`config.mk`:
```
export PLATFORM = asap7
export DESIGN_NAME = sgpio_bp_led_decoder_flat
export DESIGN_NICKNAME = d
export VERILOG_FILES = /design/src/rtl/sgpio_bp_led_decoder_pkg.sv /design/src/rtl/sgpio_bp_led_decoder_if.sv /design/src/rtl/sgpio_bp_led_decoder_in_sync.sv /design/src/rtl/sgpio_bp_led_decoder.sv /design/src/flat_wrapper.sv
export SDC_FILE = /design/constraint.sdc
export NUM_CORES = 1
export LEC_CHECK = 0
export BUFFER_PORTS_ARGS = -buffer_cell BUFx2_ASAP7_75t_R
export CAP_MARGIN = 20
export CORE_AREA = 1 1 17.4 17.6
export CORNER = TC
export CTS_BUF_LIST = BUFx4_ASAP7_75t_R
export CTS_CLUSTER_SIZE = 10
export DETAILED_ROUTE_END_ITERATION = 16
export DIE_AREA = 0 0 18.4 18.6
export HOLD_SLACK_MARGIN = 8.0
export PLACE_DENSITY = 0.9
export SYNTH_ARGS = -nofsm -noshare
export SYNTH_HDL_FRONTEND = slang
export SYNTH_SLANG_ARGS = --single-unit
```
`constraint.sdc`:
```
# times in ps, capacitances in fF
create_clock -name SYSCLK -period 372 [get_ports SYSCLK]
set_input_delay 74.4 -clock SYSCLK [delete_from_list [all_inputs] [get_ports SYSCLK]]
set_output_delay 74.4 -clock SYSCLK [all_outputs]
set_load 2 [all_outputs]
```
`src/rtl/sgpio_bp_led_decoder_pkg.sv`:
```
// Shared constants and types for the SGPIO backplane LED decoder.
package sgpio_bp_led_decoder_pkg;

  typedef enum logic {
    UNSYNC = 1'b0,
    SHIFT  = 1'b1
  } state_t;

  localparam int unsigned BITS_PER_DRV    = 3;
  localparam int unsigned DEF_HDD_NUM     = 36;
  localparam int unsigned DEF_TIMEOUT_CYC = 50000;

  function automatic int unsigned frame_bits(input int unsigned hdd_num);
    return BITS_PER_DRV * hdd_num;
  endfunction

endpackage

```
`src/rtl/sgpio_bp_led_decoder_if.sv`:
```
// SGPIO serial inputs and per-drive LED / status outputs.
interface sgpio_bp_led_decoder_if
  #(parameter int unsigned HDD_NUM = sgpio_bp_led_decoder_pkg::DEF_HDD_NUM);

  logic               SGPIO_CK;
  logic               SGPIO_LD;
  logic               SGPIO_DATA;
  logic [HDD_NUM-1:0] DRV_ACT_LED;
  logic [HDD_NUM-1:0] DRV_LOC_LED;
  logic [HDD_NUM-1:0] DRV_FAIL_LED;
  logic               LINK_OK;
  logic               FRAME_STB;
  logic [7:0]         FRAME_ERR_CNT;

  modport master (
    output SGPIO_CK, SGPIO_LD, SGPIO_DATA,
    input  DRV_ACT_LED, DRV_LOC_LED, DRV_FAIL_LED, LINK_OK, FRAME_STB, FRAME_ERR_CNT
  );

  modport slave (
    input  SGPIO_CK, SGPIO_LD, SGPIO_DATA,
    output DRV_ACT_LED, DRV_LOC_LED, DRV_FAIL_LED, LINK_OK, FRAME_STB, FRAME_ERR_CNT
  );

endinterface

```
`src/rtl/sgpio_bp_led_decoder_in_sync.sv`:
```
// Two-flop synchronisers for CK/LD/DATA plus CK falling-edge detect.
module sgpio_in_sync (
  input  logic SYSCLK,
  input  logic RESET,
  input  logic SGPIO_CK,
  input  logic SGPIO_LD,
  input  logic SGPIO_DATA,
  output logic CK_FALL,
  output logic LD_S,
  output logic DATA_S
);

  logic [1:0] ck_sync;
  logic [1:0] ld_sync;
  logic [1:0] data_sync;
  logic       ck_dly;

  // Synchroniser chains and edge-detect delay flop.
  always_ff @(posedge SYSCLK) begin
    if (RESET) begin
      ck_sync   <= '0;
      ld_sync   <= '0;
      data_sync <= '0;
      ck_dly    <= 1'b0;
    end else begin
      ck_sync   <= {ck_sync[0], SGPIO_CK};
      ld_sync   <= {ld_sync[0], SGPIO_LD};
      data_sync <= {data_sync[0], SGPIO_DATA};
      ck_dly    <= ck_sync[1];
    end
  end

  assign CK_FALL = ck_dly & ~ck_sync[1];
  assign LD_S    = ld_sync[1];
  assign DATA_S  = data_sync[1];

endmodule

```
`src/rtl/sgpio_bp_led_decoder.sv`:
```
// Backplane-side SGPIO target: deserialises ACT/LOC/FAIL per drive.
module sgpio_bp_led_decoder
  import sgpio_bp_led_decoder_pkg::*;
#(
  parameter int unsigned HDD_NUM     = DEF_HDD_NUM,
  parameter int unsigned TIMEOUT_CYC = DEF_TIMEOUT_CYC
) (
  input logic                   SYSCLK,
  input logic                   RESET,
  sgpio_bp_led_decoder_if.slave sgpio
);

  localparam int unsigned FRAME_BITS = frame_bits(HDD_NUM);
  localparam int unsigned CNT_W      = $clog2(FRAME_BITS + 1);
  localparam int unsigned TMR_W      = $clog2(TIMEOUT_CYC);
  localparam logic [CNT_W-1:0] LAST_BIT = CNT_W'(FRAME_BITS - 1);
  localparam logic [TMR_W-1:0] TMR_MAX  = TMR_W'(TIMEOUT_CYC - 1);

  logic ck_fall;
  logic ld_s;
  logic data_s;

  sgpio_in_sync u_in_sync (
    .SYSCLK     (SYSCLK),
    .RESET      (RESET),
    .SGPIO_CK   (sgpio.SGPIO_CK),
    .SGPIO_LD   (sgpio.SGPIO_LD),
    .SGPIO_DATA (sgpio.SGPIO_DATA),
    .CK_FALL    (ck_fall),
    .LD_S       (ld_s),
    .DATA_S     (data_s)
  );

  state_t                state_q, state_d;
  logic [CNT_W-1:0]      cnt_q, cnt_d;
  logic [TMR_W-1:0]      timer_q;
  logic [FRAME_BITS-1:0] shadow;
  logic                  store_en;
  logic                  commit_d, commit_q;
  logic                  frame_err;
  logic                  expire;
  logic [HDD_NUM-1:0]    act_next, loc_next, fail_next;

  // Next state, bit counter and event decode; a CK fall takes priority over timeout.
  always_comb begin
    state_d   = state_q;
    cnt_d     = cnt_q;
    store_en  = 1'b0;
    commit_d  = 1'b0;
    frame_err = 1'b0;
    expire    = 1'b0;
    if (ck_fall) begin
      case (state_q)
        UNSYNC: begin
          if (ld_s) begin
            state_d = SHIFT;
            cnt_d   = '0;
          end
        end
        SHIFT: begin
          if (ld_s) begin
            store_en = 1'b1;
            cnt_d    = '0;
            if (cnt_q == LAST_BIT) commit_d  = 1'b1;
            else                   frame_err = 1'b1;
          end else if (cnt_q == LAST_BIT) begin
            frame_err = 1'b1;
            state_d   = UNSYNC;
            cnt_d     = '0;
          end else begin
            store_en = 1'b1;
            cnt_d    = cnt_q + CNT_W'(1);
          end
        end
      endcase
    end else if (timer_q == TMR_MAX) begin
      expire  = 1'b1;
      state_d = UNSYNC;
      cnt_d   = '0;
    end
  end

  // State, counter, shadow register and link timer.
  always_ff @(posedge SYSCLK) begin
    if (RESET) begin
      state_q  <= UNSYNC;
      cnt_q    <= '0;
      shadow   <= '0;
      commit_q <= 1'b0;
      timer_q  <= '0;
    end else begin
      state_q  <= state_d;
      cnt_q    <= cnt_d;
      commit_q <= commit_d;
      if (store_en) shadow[cnt_q] <= data_s;
      if (ck_fall)                timer_q <= '0;
      else if (timer_q != TMR_MAX) timer_q <= timer_q + TMR_W'(1);
    end
  end

  for (genvar i = 0; i < HDD_NUM; i++) begin : g_map
    assign act_next[i]  = shadow[BITS_PER_DRV*i];
    assign loc_next[i]  = shadow[BITS_PER_DRV*i + 1];
    assign fail_next[i] = shadow[BITS_PER_DRV*i + 2];
  end

  // Commit lands one cycle after the closing bit is stored in the shadow.
  always_ff @(posedge SYSCLK) begin
    if (RESET) begin
      sgpio.DRV_ACT_LED   <= '0;
      sgpio.DRV_LOC_LED   <= '0;
      sgpio.DRV_FAIL_LED  <= '0;
      sgpio.LINK_OK       <= 1'b0;
      sgpio.FRAME_STB     <= 1'b0;
      sgpio.FRAME_ERR_CNT <= '0;
    end else begin
      sgpio.FRAME_STB <= commit_q;
      if (commit_q) begin
        sgpio.DRV_ACT_LED  <= act_next;
        sgpio.DRV_LOC_LED  <= loc_next;
        sgpio.DRV_FAIL_LED <= fail_next;
        sgpio.LINK_OK      <= 1'b1;
      end
      if (frame_err) begin
        sgpio.LINK_OK <= 1'b0;
        if (sgpio.FRAME_ERR_CNT != '1) sgpio.FRAME_ERR_CNT <= sgpio.FRAME_ERR_CNT + 8'd1;
      end
      if (expire) begin
        sgpio.DRV_ACT_LED  <= '0;
        sgpio.DRV_LOC_LED  <= '0;
        sgpio.DRV_FAIL_LED <= '0;
        sgpio.LINK_OK      <= 1'b0;
      end
    end
  end

endmodule

```
`src/flat_wrapper.sv`:
```
// flat-port wrapper written by rule: the top's interface ports become plain ports
module sgpio_bp_led_decoder_flat import sgpio_bp_led_decoder_pkg::*;
#(
  parameter int unsigned HDD_NUM     = DEF_HDD_NUM,
  parameter int unsigned TIMEOUT_CYC = DEF_TIMEOUT_CYC
)
  (SYSCLK, RESET, sgpio_SGPIO_CK, sgpio_SGPIO_LD, sgpio_SGPIO_DATA, sgpio_DRV_ACT_LED, sgpio_DRV_LOC_LED, sgpio_DRV_FAIL_LED, sgpio_LINK_OK, sgpio_FRAME_STB, sgpio_FRAME_ERR_CNT);
  sgpio_bp_led_decoder_if #(.HDD_NUM(HDD_NUM)) sgpio_i ();
  input logic SYSCLK;
  input logic RESET;
  input wire logic [$bits(sgpio_i.SGPIO_CK)-1:0] sgpio_SGPIO_CK;
  input wire logic [$bits(sgpio_i.SGPIO_LD)-1:0] sgpio_SGPIO_LD;
  input wire logic [$bits(sgpio_i.SGPIO_DATA)-1:0] sgpio_SGPIO_DATA;
  output wire logic [$bits(sgpio_i.DRV_ACT_LED)-1:0] sgpio_DRV_ACT_LED;
  output wire logic [$bits(sgpio_i.DRV_LOC_LED)-1:0] sgpio_DRV_LOC_LED;
  output wire logic [$bits(sgpio_i.DRV_FAIL_LED)-1:0] sgpio_DRV_FAIL_LED;
  output wire logic [$bits(sgpio_i.LINK_OK)-1:0] sgpio_LINK_OK;
  output wire logic [$bits(sgpio_i.FRAME_STB)-1:0] sgpio_FRAME_STB;
  output wire logic [$bits(sgpio_i.FRAME_ERR_CNT)-1:0] sgpio_FRAME_ERR_CNT;
  assign sgpio_i.SGPIO_CK = sgpio_SGPIO_CK;
  assign sgpio_i.SGPIO_LD = sgpio_SGPIO_LD;
  assign sgpio_i.SGPIO_DATA = sgpio_SGPIO_DATA;
  assign sgpio_DRV_ACT_LED = sgpio_i.DRV_ACT_LED;
  assign sgpio_DRV_LOC_LED = sgpio_i.DRV_LOC_LED;
  assign sgpio_DRV_FAIL_LED = sgpio_i.DRV_FAIL_LED;
  assign sgpio_LINK_OK = sgpio_i.LINK_OK;
  assign sgpio_FRAME_STB = sgpio_i.FRAME_STB;
  assign sgpio_FRAME_ERR_CNT = sgpio_i.FRAME_ERR_CNT;
  sgpio_bp_led_decoder #(.HDD_NUM(HDD_NUM), .TIMEOUT_CYC(TIMEOUT_CYC)) u_core (.SYSCLK(SYSCLK), .RESET(RESET), .sgpio(sgpio_i));
endmodule
```
==> results.md <==
* Worst Setup SP: u_core.timer_q[1]
* Skew-Pair Late Insertion Delay at 97 ps
* R2R Setup Slk at 16 ps
* Area post-placement at 170 sq um
* Cells after Synth at 1221
* Top FF cell, synth: DFFHQNx1
* Routed M3 length at 1510 microns
* Final setup margin at 15.8 ps
* Antenna Diode Count at 0
* Period utilization at 95.8%
* Hold/Removal Path Class: input pin to register
* Outcome: completed
* Io pins at 123
* Worst VDD drop at 4.21 mV
* TritonCTS Buffers at 44
* Switch share at 22.0%
* Htree depth at 2
* Final hold vios at 0
* Global route overflow at 0
* Initial Util at 59.8%
* Sequential cell area at 75.2 sq um
* Crit path time final at 356 ps
* Yosys warnings at 1
* Area leader, netlist: DFFHQNx1
* Yosys top cell area share at 46.7%
* Syn Area/Cell at 0.132 sq um
* WL M4 at 325 microns
* Top cells by area, synth: DFFHQNx1 47%, OA211x2 8.9%, NAND2x1 7.4%
* Die width at 18.4 microns
* Largest net degree at the start of global routing at 65
* Clock transition at the registers of the reported paths at 18 ps
* RSZ-0062 raised after global routing: no
* Tot GR Track Use at 10.5%
* HPWL Detailed at 2100 microns
* Crit path max-delay cell type: OA211x2
* Die area at 342 sq um
* Share of layout cells above drive strength 1 at 34.5%
* Critical path cell sequence: OR4x2 -> INVx3 -> AND5x2 -> NOR2x2 -> BUFx6f -> OA211x2
* Syn_nets at 1226
* CP arrival at 441 ps
* Crit. path cell count at 6
* PortBufs at 122
* Initial DRC count at 386
* LEAKAGE at 0.180 uW
* Fmax at 2810 MHz
* Internal power at 1130 uW
* Routed M2 length at 1140 microns
* P per Cell Area at 8150 nW/um^2
* Clk_skew at 7.72 ps
* Worst Hold Slack at 13.7 ps
* CP bufs+invs at 2
* Async set-reset flop share out of synthesis at 0%
* CP peak stage delay at 70 ps
* Required @ worst endpoint at 457 ps
* Total number of vias at 11300
* Area Growth Syn to Fin at 10.0%
* CP Launch Type: register
* Min-delay src: sgpio_SGPIO_CK
* Commonest cells after routing, fill and taps aside: 258 x DFFHQNx1, 146 x INVx1, 136 x NAND2x1, 125 x BUFx2, 123 x OA211x2
* Hold Path Cell Cnt at 3
* Crit Reg-Reg Startpoint: u_core.timer_q[1]
* Initial DRT Pass Iterations at 4
* Fillers at 1245
* Crit path kind: register to register
* Row cnt at 61
* Flop pwr share at 57.0%
* Worst Path Max Fanout at 64
* Synthesized cell area at 161 sq um
* WL final at 3070 microns
* Fin nets at 1337
* CTS tree: done
* Tightest Pin Transition at 143 ps
* Clock sinks at 258
* # setup viols final at 0
* Vias in the first global route at 10100
* ANT nets after route at 0
* Crit path capture type: register
* Top delay family on crit path: simple AND/OR/NAND/NOR gates
* CTS root buf: BUFx4
* Logic pwr share at 1.8%
* Core area at 269 sq um
* Setup TNS at 0 ps
* Max_cap viols at 0
* Count of cell types in the netlist at 34
* First-pass GRT wire length at 4880 microns
* Resized Gates After CTS at 0
* Design Area, Final at 177 sq um
* Leading cell type in the layout, fill and taps excluded: DFFHQNx1
* Clock power frac at 41.2%
* Chip height at 18.6 microns
* Vias per inst at 7.59
* DP Worst Slack at 37.9 ps
* DRC at 0
* Register area share after synthesis at 46.7%
* Max_slew headroom at 55.3%
* Net switching power at 317 uW
* Wire per inst at 2.07 microns
* Global placement routability congestion at 0.576
* Synthesized flop and latch total at 258
* Final number of max-transition violations at 0
* Post-layout util at 65.8%
* Multi-input logic area at 71.8 sq um
* Worst-case clock buffer depth at 3
* R2R depth at 6
==> worst paths after layout <==
kind                                                endpoint
worst max-delay path            u_core.sgpio.DRV_ACT_LED[16]
worst min-delay path             u_core.u_in_sync.ck_sync[0]
worst max register to register  u_core.sgpio.DRV_ACT_LED[16]
worst min register to register   u_core.u_in_sync.ck_sync[1]
==> Yosys cell counts (10+ instances only) <==
cell type / number
AND2x2: 16
AND3x1: 92
AND4x1: 11
AO21x1: 45
AOI21x1: 96
BUFx2: 85
DFFHQNx1: 258
INVx1: 149
NAND2x1: 136
NOR2x1: 14
OA211x2: 123
OA21x2: 69
OAI21x1: 10
OR3x1: 69
OR4x1: 10
==> worst reg2reg max path: cells and delay by family (launching register included) <==
family                 cells  stage delay [ps]
and+or+nand+nor            3              133
AOI/OAI and AO/OA          1              106
DFF                        1               64
buffers and inverters      2               43
==> area by class of cell <==
cell class / count / area share (%)
flip-flops and latches: 258 / 42.4
well taps: 122 / 2.01
clock inverters: 15 / 0.493
repair buffers: 161 / 7.25
inverters: 151 / 3.79
clock buffers: 61 / 3.51
multi-input cells: 716 / 40.5
==> state kept, by name, indices dropped and copies added (netlist names), 7 cells and up <==
register	flops
u_core.cnt_q	7
u_core.sgpio.DRV_ACT_LED	36
u_core.sgpio.DRV_FAIL_LED	36
u_core.sgpio.DRV_LOC_LED	36
u_core.sgpio.FRAME_ERR_CNT	8
u_core.shadow	108
u_core.timer_q	16
==> layer usage <==
| metal | part of all wire (%) | GRT usage (%) | vias up |
|---|---|---|---|
| M3 | 49 | 21.6 | 739 |
| M5 | 3.2 | 2.50 | 0 |
| M7 | 0 | 0 | - |
| M6 | 0 | 0 | 0 |
| M2 | 37 | 24.8 | 6035 |
| M4 | 11 | 2.62 | 127 |
| M1 | - | - | 4365 |
==> repair_timing <==
| action | 4_1_cts | 5_1_grt |
|---|---|---|
| endpoints found under the setup margin | 0 | 0 |
| hold buffers | 3 | 0 |
| hold endpoints to repair | 3 | 0 |
| setup buffers | 0 | 0 |
==> kinds of logic after synthesis <==
logic type | after synthesis | synth area share [%]
AO/OA/AOI/OAI | 346 | 23.8
XOR/XNOR | 5 | 0.498
buffers and inverters | 247 | 8.73
flip-flops | 258 | 46.7
AND/OR/NAND/NOR | 365 | 20.3
==> power groups by stage <==
stage                     clock network (uW)  logic, uW  registers, uW
final                                    595       25.6            823
after global routing                     626       26.8            822
after CTS                                597       25.5            823
after detailed placement                   0       24.9            854
after global placement                     0       24.7            854
after floorplan                            0       24.5            854
==> per-stage QoR <==
| stage | total power [uW] | instances |
|---|---|---|
| after global placement | 879 | 1405 |
| after floorplan | 878 | 1221 |
| final | 1440 | 1484 |
| after CTS | 1450 | 1484 |
| after detailed placement | 879 | 1405 |
| after global routing | 1470 | 1484 |
Power figures use the tool's default switching activity.
